===== config.mk =====
export PLATFORM = ihp-sg13g2
export DESIGN_NAME = seven_segment_scan_decoder
export DESIGN_NICKNAME = d
export VERILOG_FILES = /design/src/rtl/seven_segment_scan_decoder.sv
export SDC_FILE = /design/constraint.sdc
export NUM_CORES = 1
export LEC_CHECK = 0
export BUFFER_PORTS_ARGS = -buffer_cell sg13g2_buf_2
export CAP_MARGIN = 20
export CORE_ASPECT_RATIO = 1.4
export CORE_MARGIN = 20
export CORE_UTILIZATION = 35
export CTS_CLUSTER_SIZE = 4
export DETAILED_ROUTE_END_ITERATION = 6
export GPL_TIMING_DRIVEN = 1
export PLACE_DENSITY_LB_ADDON = 0.15
export SYNTH_ARGS = -nofsm -noshare
export SYNTH_HDL_FRONTEND = slang
export SYNTH_SLANG_ARGS = --single-unit

===== constraint.sdc =====
create_clock -name clk -period 1.8 [get_ports clk]
set_clock_uncertainty 0.15 [all_clocks]
set_input_delay 0.27 -clock clk [delete_from_list [all_inputs] [get_ports clk]]
set_output_delay 0.27 -clock clk [all_outputs]
set_load 0.02 [all_outputs]

===== src/rtl/seven_segment_scan_decoder.sv =====
// rtl/seven_segment_scan_decoder.sv - recovers hex nibbles from a multiplexed 7-segment display bus
//
// Purpose: samples the segment/dp/digit-select bus, waits for a pattern to stay
// stable for STABLE_CYCLES samples, then decodes it once into the selected
// digit slot. Pulses frame_valid when every digit has been captured.
//
// Ports:
//   clk          rising-edge clock
//   reset        synchronous active-high reset
//   seg_in       segments {g,f,e,d,c,b,a}, active-high
//   dp_in        decimal point, active-high
//   dig_sel      one-hot digit select, all-zero = blanking
//   clear_err    clears sticky error flags
//   value_out    decoded nibbles, digit i at [4i+3:4i]
//   dp_out       captured dp per digit
//   digit_valid  digit i captured since reset
//   frame_valid  one-cycle pulse when all digits have been seen
//   err_pattern  sticky: non-hex pattern on a one-hot capture
//   err_sel      sticky: multi-hot dig_sel on a capture
module seven_segment_scan_decoder #(
  parameter int DIGITS        = 4,
  parameter int STABLE_CYCLES = 4
) (
  input  logic                  clk,
  input  logic                  reset,
  input  logic [6:0]            seg_in,
  input  logic                  dp_in,
  input  logic [DIGITS-1:0]     dig_sel,
  input  logic                  clear_err,
  output logic [4*DIGITS-1:0]   value_out,
  output logic [DIGITS-1:0]     dp_out,
  output logic [DIGITS-1:0]     digit_valid,
  output logic                  frame_valid,
  output logic                  err_pattern,
  output logic                  err_sel
);

  localparam int         W      = 8 + DIGITS;
  localparam logic [3:0] STABLE = 4'(STABLE_CYCLES);

  typedef enum logic {QUALIFY, HELD} state_t;

  state_t                r_state;
  logic [W-1:0]          r_sample;
  logic [3:0]            r_cnt;
  logic [DIGITS-1:0]     r_seen;
  logic [4*DIGITS-1:0]   r_value;
  logic [DIGITS-1:0]     r_dp;
  logic [DIGITS-1:0]     r_dvalid;
  logic                  r_frame;
  logic                  r_err_pat;
  logic                  r_err_sel;

  logic [W-1:0]          w_in;
  logic                  w_same;
  logic [6:0]            w_seg;
  logic                  w_dp;
  logic [DIGITS-1:0]     w_sel;
  logic                  w_blank;
  logic                  w_multi;
  logic [3:0]            w_nib;
  logic                  w_hex_ok;
  logic [DIGITS-1:0]     w_new_seen;

  assign w_in   = {seg_in, dp_in, dig_sel};
  assign w_same = (w_in == r_sample);
  assign w_seg  = r_sample[W-1:DIGITS+1];
  assign w_dp   = r_sample[DIGITS];
  assign w_sel  = r_sample[DIGITS-1:0];

  assign w_blank    = (w_sel == '0);
  // Clearing the lowest set bit leaves something only if more than one bit was set.
  assign w_multi    = ((w_sel & (w_sel - DIGITS'(1))) != '0);
  assign w_new_seen = r_seen | w_sel;

  always_comb begin
    w_nib    = 4'h0;
    w_hex_ok = 1'b1;
    case (w_seg)
      7'h3F: w_nib = 4'h0;
      7'h06: w_nib = 4'h1;
      7'h5B: w_nib = 4'h2;
      7'h4F: w_nib = 4'h3;
      7'h66: w_nib = 4'h4;
      7'h6D: w_nib = 4'h5;
      7'h7D: w_nib = 4'h6;
      7'h07: w_nib = 4'h7;
      7'h7F: w_nib = 4'h8;
      7'h6F: w_nib = 4'h9;
      7'h77: w_nib = 4'hA;
      7'h7C: w_nib = 4'hB;
      7'h39: w_nib = 4'hC;
      7'h5E: w_nib = 4'hD;
      7'h79: w_nib = 4'hE;
      7'h71: w_nib = 4'hF;
      default: w_hex_ok = 1'b0;
    endcase
  end

  always_ff @(posedge clk) begin
    if (reset) begin
      r_state   <= QUALIFY;
      r_sample  <= '0;
      r_cnt     <= 4'd0;
      r_seen    <= '0;
      r_value   <= '0;
      r_dp      <= '0;
      r_dvalid  <= '0;
      r_frame   <= 1'b0;
      r_err_pat <= 1'b0;
      r_err_sel <= 1'b0;
    end else begin
      r_sample <= w_in;
      if (!w_same) begin
        r_cnt <= 4'd1;
      end else if (r_cnt != STABLE) begin
        r_cnt <= r_cnt + 4'd1;
      end

      r_frame <= 1'b0;

      // Clear first so that an error captured on the same edge still wins.
      if (clear_err) begin
        r_err_pat <= 1'b0;
        r_err_sel <= 1'b0;
      end

      case (r_state)
        QUALIFY: begin
          if (r_cnt == STABLE) begin
            // r_sample has been stable for STABLE samples: capture it once.
            if (w_multi) begin
              r_err_sel <= 1'b1;
            end else if (!w_blank) begin
              if (!w_hex_ok) begin
                r_err_pat <= 1'b1;
              end else begin
                for (int i = 0; i < DIGITS; i++) begin
                  if (w_sel[i]) begin
                    r_value[4*i +: 4] <= w_nib;
                    r_dp[i]           <= w_dp;
                    r_dvalid[i]       <= 1'b1;
                  end
                end
                if (&w_new_seen) begin
                  r_frame <= 1'b1;
                  r_seen  <= '0;
                end else begin
                  r_seen  <= w_new_seen;
                end
              end
            end
            r_state <= w_same ? HELD : QUALIFY;
          end
        end
        HELD: begin
          if (!w_same) begin
            r_state <= QUALIFY;
          end
        end
        default: r_state <= QUALIFY;
      endcase
    end
  end

  assign value_out   = r_value;
  assign dp_out      = r_dp;
  assign digit_valid = r_dvalid;
  assign frame_valid = r_frame;
  assign err_pattern = r_err_pat;
  assign err_sel     = r_err_sel;

endmodule

==> summary.txt, run 1 <==
Detailed routing
  • Number of vias per cell: between 5 and 6
  • ANT nets after route: 0
  • DR pass1 iterations: 4
  • Remaining DRCs: 0
  • Routed len/inst: ~22 um
  • Initial DRC Count: 53
  • Final WL: 8290 um
  • Total number of vias: around 2,000

Synthesis
  • Syn Area/Cell: 18.1 sq um
  • Ys flop type: dfrbpq_1
  • Compound-cell area share of the yosys netlist: approximately 6.6%
  • Synth Cell Area: 4710 sq um
  • Synth top area cells: dfrbpq_1, mux2_1, nor2b_1
  • Sequential share of the synthesized area: between 40 and 50%
  • Synth area leader: dfrbpq_1
  • Flops & latches, synth: between 40 and 50
  • Yosys top cell area share: between 40% and 50%
  • Simple-gate share of the synthesized area: 23.0%
  • Distinct cells, synth: 37
  • Synth Instances: 260
  • Largest family of logic cells by synthesized area: simple AND/OR/NAND/NOR gates
  • Synth Warn #: 1
  • Post-synthesis mux area share: under 10%
  • XOR/XNOR Fraction of Synth Area: 5.24%

Layout
  • Multi-input gate area: just over 2000 sq um
  • N_diodes: 0
  • Share of cells above drive strength 1: between 10% and 20%
  • Number of fill cells in the layout: between 800 and 900
  • Most frequent cells in the layout: dfrbpq_1, tiehi, buf_2
  • Nets: 390
  • Seq. cell area: 2350 sq um
  • Non-filler cells, final: 373
  • Area growth syn-to-layout: 18.7%

Floorplanning
  • Tap cells: 0
  • Die width: 138 um
  • I/O pin count: 42
  • Area of the die: 24,500 sq um
  • Chip Height: about 180 um
  • Core Area: 12,900 sq um
  • Initial Utilization: roughly 37%
  • Num rows: 35

Power and ir drop
  • Sw Ratio: 15.2%
  • Cell Pwr Density: around 360 nW/um^2
  • P_leak: roughly 480 nW
  • Logic pwr share: 5.6%
  • Highest ir drop seen on vdd: 0.00185 V
  • Pwr Total: roughly 2 mW
  • P_sw: between 0.3 and 0.4 mW
  • Flop pwr share: between 70% and 80%
  • Clk network pwr share: 20.6%
  • P_int: about 1.7 mW

Clock network
  • CTS HTree Levels: 3
  • CTS Buf Count: 9
  • Clk sinks: between 40 and 50
  • CTS Hold Bufs: 0
  • TritonCTS clock tree: built
  • Worst-path clk slew: 50 ps
  • Clock Latency Late Sink: around 230 ps
  • Longest Clk Path Bufs: 2
  • Root Buffer: buf_4

Critical path
  • Startpoint Class: register
  • R2r endpoint: dp_out[0]
  • Crit Path Max Fanout: 8
  • CP Capture Type: register
  • Critical path startpoint: r_sample[5]
  • Worst Path Arrival: 1620 ps
  • Worst setup path category: reg2reg
  • Critical Path RT: between 1500 and 2000 ps
  • Worst setup path endpoint: dp_out[0]
  • R2R setup slack: between 100 and 150 ps
  • Reg2Reg Depth: 9
  • RR Startpoint: r_sample[5]

Placed design
  • Placed Cells: 360
  • I/O Buffers: 41
  • GP Congestion: between 0.5 and 0.6
  • Dpl hpwl: between 6000 and 7000 um

STA
  • Fin crit share: between 90% and 100%
  • Unrepaired setup endpoints after global routing: false
  • Relative slew slack: 85.3%
  • Max-fanout violation count: 0
  • Setup TNS: 0 ps
  • Final Max Slew Viols: 0
  • Fmax: 603 MHz
  • Worst Tran Pin Value: between 300 and 400 ps
  • Final Hold Vio Count: 0
  • Final min period: 1660 ps
  • Setup violators final: 0

Global route
  • Largest net degree at the start of global routing: 9
  • Initial antenna violation count: 0
  • Overflow left after global routing: 0
  • GRT Util Overall: under 10%
  • First-pass GRT wire length: ~13,000 um
  • Number of global-route vias before repair: between 2,000 and 2,500

Status
  • Status: completed

Hold path
  • HP Class: in2reg
  • HP Start: dig_sel[1]

Run
  • MaxCap Viol Count: 0
[sequential cells by signal, summed over array words and instances (netlist names)]
name,count
err_sel,1
r_seen,4
r_cnt,4
digit_valid,4
err_pattern,1
r_state,1
r_sample,12
dp_out,4
frame_valid,1
value_out,16
[worst max-delay path: stages, from the launching register on]
cell and delay (ps):
dfrbpq_1 270, buf_1 160, nand4_1 130, a21o_1 140, a21o_1 110, nand4_1 40
buf_4 110, buf_1 100, nand3_1 160, mux2_1 170
[kinds of logic (layout without fill, tap and decap cells)]
family	count (synthesis)	in the layout
buffers and inverters	28	94
muxes	21	21
DFF	48	48
AOI/OAI and AO/OA	31	31
and+or+nand+nor	114	114
xor gates and xnor gates	17	17
other	1	48
[what timing repair did]
action / 4_1_cts / 5_1_grt
gates resized for setup: 0 / 1
setup endpoints to repair: 0 / 15
setup buffers: 0 / 4
hold endpoints to repair: 0 / 0
[power groups by stage]
stage / combinational (mW) / clock (mW) / sequential (mW)
after floorplan: 0.0916 / 0 / 1.48
after global placement: 0.109 / 0 / 1.49
after detailed placement: 0.109 / 0 / 1.49
after CTS: 0.109 / 0.432 / 1.47
after global routing: 0.124 / 0.472 / 1.47
final: 0.110 / 0.409 / 1.47
[per-stage QoR]
stage / hold slack [ps] / setup WS [ps] / utilization [%] / area, sq um
global placement: 132 / 127 / 41.8 / 5390
global route: 25.7 / 11.9 / 43.3 / 5590
detailed placement: 136 / 89.8 / 41.8 / 5390
CTS: 35.8 / 74.1 / 42.8 / 5520
floorplan: 116 / 355 / - / 5050
finish: 49.1 / 142 / 43.3 / 5590
[cell usage after synthesis (3+ instances only)]
cell	instances
nand2_1	7
a21o_1	4
nor3_1	8
inv_1	14
and2_1	3
mux2_1	20
and3_1	3
nand2b_1	8
nand4_1	9
buf_8	4
xnor2_1	15
a21oi_1	16
dfrbpq_1	48
buf_4	5
nand3_1	10
nor2b_1	37
o21ai_1	7
nor4_1	5
nor2_1	13
[how the worst min path moves through the flow]
stage	endpoint	slack, ps	depth (start not counted)
global placement	digit_valid[0]	130	2
detailed placement	digit_valid[3]	140	2
global route	r_sample[1]	30	2
floorplan	r_seen[0]	120	2
finish	r_sample[1]	50	2
CTS	r_sample[1]	40	2
[metal layers]
layer	vias to the layer above	global-route usage [%]	routed length, um
Metal1	1102	-	-
Metal2	876	13.6	4690
Metal3	30	7.13	3470
Metal4	0	0.0970	127
Metal5	-	0	0
[layout make-up]
| cell class | count | area share (%) |
|---|---|---|
| Sequential cell | 48 | 42.1 |
| Multi-Input combinational cell | 183 | 36.2 |
| Timing Repair Buffer | 71 | 11.8 |
| Tie cell | 48 | 6.24 |
| Clock buffer | 9 | 2.34 |
| Inverter | 14 | 1.36 |
(Power assumes the default switching activity.)
==> run 2: changes to the inputs <==
--- a/config.mk
+++ b/config.mk
@@ -9,7 +9,7 @@
 export CAP_MARGIN = 20
 export CORE_ASPECT_RATIO = 1.4
 export CORE_MARGIN = 20
-export CORE_UTILIZATION = 35
+export CORE_UTILIZATION = 45
 export CTS_CLUSTER_SIZE = 4
 export DETAILED_ROUTE_END_ITERATION = 6
 export GPL_TIMING_DRIVEN = 1
==> constraint.sdc (replaced) <==
create_clock -name clk -period 1.8 [get_ports clk]
set_clock_uncertainty 0.15 [all_clocks]
set_input_delay 0.18 -clock clk [delete_from_list [all_inputs] [get_ports clk]]
set_output_delay 0.18 -clock clk [all_outputs]
set_load 0.02 [all_outputs]
==> summary.txt, run 2 (synthesis results as in run 1) <==
Hold path
  • Hold Crit Depth: 3
  • End of the worst hold path: digit_valid[3]
  • HP Start: reset
  • HP Class: in2reg

Layout
  • Max reg flops: 16
  • Leading cell type in the layout, fill and taps excluded: tiehi
  • Final Util: 57.6%
  • Share of cells above drive strength 1: approximately 16%
  • Non-filler cells, final: between 300 and 400
  • Area growth syn-to-layout: 23.2%
  • Nets: just over 400
  • Most frequent cells in the layout: tiehi, dfrbpq_1, buf_2
  • N_diodes: 0
  • Final instance area: around 5800 sq um

STA
  • Setup violators final: 0
  • Final Max Slew Viols: 0
  • Fmax: 610 MHz
  • Setup TNS: 0 ps
  • Max-fanout violation count: 0
  • Unrepaired setup endpoints after global routing: false
  • Final Hold Vio Count: 0
  • Final hold slack: 146 ps
  • Relative slew slack: 89.5%
  • Final min period: around 1600 ps
  • Worst Tran Pin Value: 263 ps
  • Fin crit share: between 90% and 100%

Floorplanning
  • Area of the die: 20,400 sq um
  • Tap cells: 0
  • Die width: about 130 um
  • I/O pin count: 42
  • Initial Utilization: around 47%
  • Num rows: 31
  • Chip Height: roughly 160 um
  • Core Area: a little over 10,000 sq um

Status
  • Status: completed

Placed design
  • Dpl hpwl: 6420 um
  • GP Congestion: approximately 0.5
  • I/O Buffers: 41
  • Placed Area: ~5400 sq um
  • Placed Cells: approximately 360

Detailed routing
  • Remaining DRCs: 0
  • Initial DRC Count: between 100 and 150
  • ANT nets after route: 0
  • Number of vias per cell: 5.33
  • Routed len/inst: roughly 21 um
  • DR pass1 iterations: 5
  • Final WL: roughly 8300 um
  • Total number of vias: a little over 2,000

Critical path
  • Startpoint Class: register
  • Reg2Reg Depth: 8
  • CP Capture Type: register
  • Worst Path Arrival: about 1600 ps
  • Worst setup path category: reg2reg
  • RR Startpoint: r_sample[5]
  • R2r endpoint: value_out[0]
  • Crit Path Max Fanout: 8
  • R2R setup slack: between 150 and 200 ps
  • Critical Path RT: between 1500 and 2000 ps

Power and ir drop
  • Clk network pwr share: between 20% and 30%
  • Sw Ratio: roughly 15%
  • P_leak: 292 nW
  • Logic pwr share: under 10%
  • P_int: between 1.5 and 2 mW
  • P_sw: between 0.2 and 0.3 mW
  • Highest ir drop seen on vdd: roughly 0.0043 V
  • Cell Pwr Density: approximately 340 nW/um^2
  • Flop pwr share: approximately 74%

Clock network
  • CTS HTree Levels: 3
  • CTS Buf Count: 9
  • Worst-path clk slew: ~50 ps
  • Clock Latency Late Sink: 230 ps
  • Longest Clk Path Bufs: 2
  • Clk sinks: 48
  • TritonCTS clock tree: built
  • Root Buffer: buf_4

Global route
  • Number of global-route vias before repair: 2,099
  • GRT Util Overall: 5.86%
  • Largest net degree at the start of global routing: 9
  • Overflow left after global routing: 0
  • Initial antenna violation count: 0
  • First-pass GRT wire length: 13,000 um

Run
  • MaxCap Viol Count: 0
[run 2: cell types whose count changed in the layout (fill, tap and decap cells not counted), sizes merged]
| cell | previous run | this run |
|---|---|---|
| dlygate4sd3 | 0 | 13 |
| buf | 80 | 84 |
[run 2: how the worst max path moves through the flow]
stage,startpoint,endpoint,slack (ps),cells after the start
3_3_place_gp,r_sample[5],value_out[2],110,9
3_5_place_dp,r_sample[3],value_out[11],120,6
2_1_floorplan,r_sample[5],value_out[10],360,7
5_1_grt,r_sample[5],value_out[0],40,9
6_report,r_sample[5],value_out[0],160,8
4_1_cts,r_sample[3],value_out[11],100,6
[run 2: layer usage]
metal	global-route usage, %	up-vias	routed length, um
Metal1	-	1138	-
Metal2	15.9	903	4600
Metal3	8.42	36	3430
Metal4	0	0	245
Metal5	0	-	0
[run 2: power by group through the flow]
stage | registers, mW | logic, mW | clock network (mW)
final | 1.47 | 0.129 | 0.401
after global routing | 1.47 | 0.143 | 0.460
after CTS | 1.47 | 0.126 | 0.420
after detailed placement | 1.49 | 0.109 | 0
after global placement | 1.49 | 0.108 | 0
after floorplan | 1.48 | 0.0916 | 0
[run 2: repair_timing]
action / in CTS / in global routing
hold buffers: 13 / 0
endpoints found under the hold margin: 14 / 0
resized for setup: 0 / 4
setup buffers: 0 / 5
endpoints found under the setup margin: 0 / 23
[run 2: cell type report]
cell class	count	area (sq um)
Clock buffer	9	131
Sequential cell	48	2360
Inverter	14	76.2
Tie cell	48	348
Fill cell	567	4270
Multi-Input combinational cell	183	2030
Timing Repair Buffer	88	855
[run 2: critical path, cell delays in order, from the launching register on]
cell      delay [ps]
dfrbpq_1         200
buf_1            160
mux2_2           210
a221oi_1         130
nand4_1          150
buf_2            150
nand3_1           50
buf_1            140
mux2_1           190
[run 2: through the flow]
step	setup slack, ps	power (mW)
global placement	113	1.59
global route	35.7	2.07
finish	160	2.00
floorplan	355	1.57
CTS	95.6	2.01
detailed placement	117	1.60
==> run 3: changes to the inputs <==
--- a/config.mk
+++ b/config.mk
@@ -12,7 +12,7 @@
 export CORE_UTILIZATION = 45
 export CTS_CLUSTER_SIZE = 4
 export DETAILED_ROUTE_END_ITERATION = 6
-export GPL_TIMING_DRIVEN = 1
+export GPL_TIMING_DRIVEN = 0
 export PLACE_DENSITY_LB_ADDON = 0.15
 export SYNTH_ARGS = -nofsm -noshare
 export SYNTH_HDL_FRONTEND = slang
==> summary.txt, run 3 (synthesis results as in run 1) <==
STA
  • Max-fanout violation count: 0
  • Setup violators final: 0
  • Worst Tran Pin Value: between 300 and 400 ps
  • Setup TNS: 0 ps
  • Final min period: around 1800 ps
  • Final Max Slew Viols: 0
  • Fmax: about 570 MHz
  • Relative slew slack: a little under 90%
  • Final Hold Vio Count: 0
  • Fin crit share: between 90% and 100%
  • Final hold slack: between 40 and 50 ps

Power and ir drop
  • Highest ir drop seen on vdd: between 0.002 and 0.003 V
  • P_leak: roughly 280 nW
  • Cell Pwr Density: around 330 nW/um^2

Detailed routing
  • Routed len/inst: roughly 22 um
  • ANT nets after route: 0
  • Remaining DRCs: 0
  • Final WL: about 8900 um
  • DR pass1 iterations: 4
  • Initial DRC Count: approximately 150
  • Total number of vias: 2,117
  • Number of vias per cell: 5.29

Critical path
  • Slowest CP cell: dfrbpq_2
  • CP Cell Sequence: buf_16 > buf_4 > and2_1 > and2_2 > a221oi_1 > nand4_1 > buf_4 > buf_4 > nand3_1 > buf_4 > mux2_1
  • Worst Path Arrival: about 1700 ps
  • Startpoint Class: register
  • Crit-path most repeated cell: buf_4
  • Worst setup path category: reg2reg
  • CP Capture Type: register
  • Crit Path Max Fanout: 8
  • Max incr delay on CP: ~200 ps
  • Critical Path RT: 1760 ps
  • R2R setup slack: between 30 and 40 ps

Floorplanning
  • Chip Height: between 150 and 200 um
  • Tap cells: 0
  • Area of the die: 20,400 sq um
  • Initial Utilization: 46.8%
  • Die width: roughly 130 um
  • Num rows: 31
  • Core Area: a little over 10,000 sq um
  • I/O pin count: 42

Layout
  • Max reg flops: 16
  • Leading cell type in the layout, fill and taps excluded: tiehi
  • Area growth syn-to-layout: 29.4%
  • Non-filler cells, final: 400
  • Share of cells above drive strength 1: a little under a quarter
  • Most frequent cells in the layout: tiehi, buf_2, dfrbpq_1
  • N_diodes: 0
  • Nets: around 420

Global route
  • Initial antenna violation count: 0
  • Largest net degree at the start of global routing: 9
  • Overflow left after global routing: 0
  • GRT Util Overall: under 10%
  • Number of global-route vias before repair: 2,251
  • First-pass GRT wire length: roughly 14,000 um

Hold path
  • HP Class: in2reg

Placed design
  • GP Congestion: about 0.5
  • I/O Buffers: 40
  • Dpl hpwl: between 6000 and 7000 um
  • Placed Cells: approximately 360

Clock network
  • Longest Clk Path Bufs: 2
  • CTS HTree Levels: 3
  • Worst-path clk slew: roughly 50 ps
  • Clock Latency Late Sink: about 230 ps
  • Clk sinks: 48
  • CTS Buf Count: 9
  • Root Buffer: buf_4
  • TritonCTS clock tree: built

Run
  • MaxCap Viol Count: 0

Status
  • Status: completed
run 3: final cells by class:
class,instances,area [sq um]
buffer,14,250
clock buffer,9,131
fill,551,3970
inverter,14,76.2
multi-input combinational,183,2040
sequential,48,2360
tie,48,348
timing repair buffer,84,882
run 3: through the flow:
stage / setup slack, ps / area (sq um) / power, mW / utilization [%]
final: 36.3 / 6090 / 2.03 / 60.5
after global routing: -29.5 / 6090 / 2.10 / 60.5
after CTS: 2.85 / 5990 / 2.04 / 59.5
after detailed placement: -212 / 5510 / 1.61 / 54.8
after global placement: 116 / 5410 / 1.60 / 53.8
after floorplan: 355 / 5050 / 1.57 / -
run 3: what timing repair did:
action                     CTS  global route
setup buffers               10             7
hold buffers                13             0
hold endpoints to repair    14             0
gates resized for setup     12            11
setup endpoints to repair   24            28
pin swaps                    3             4
run 3: power breakdown:
part	internal, mW	switching (mW)	total (mW)
sequential	1.45	0.0136	1.47
combinational	0.0832	0.0726	0.156
clock	0.184	0.223	0.407
total	1.72	0.309	2.03
run 3: path summary, 6_finish.rpt:
path,endpoint,depth (start not counted),start
setup / recovery,value_out[9],11,r_sample[7]
hold / removal,value_out[10],3,reset
setup reg to reg,value_out[9],11,r_sample[7]
hold reg to reg,digit_valid[3],2,digit_valid[3]
run 3: routing by layer:
| metal | GRT usage (%) | vias up | routed length (um) |
|---|---|---|---|
| Metal5 | 0 | - | 0 |
| Metal4 | 0.391 | 0 | 399 |
| Metal3 | 9.03 | 75 | 3570 |
| Metal2 | 16.5 | 886 | 4880 |
| Metal1 | - | 1156 | - |
run 3: worst max-delay path, delay by kind of cell (launching register included):
family	cells	cell delay [ps]
flip-flops	1	200
AO/OA/AOI/OAI	1	160
AND/OR/NAND/NOR	4	450
multiplexers	1	160
buffers and inverters	5	520
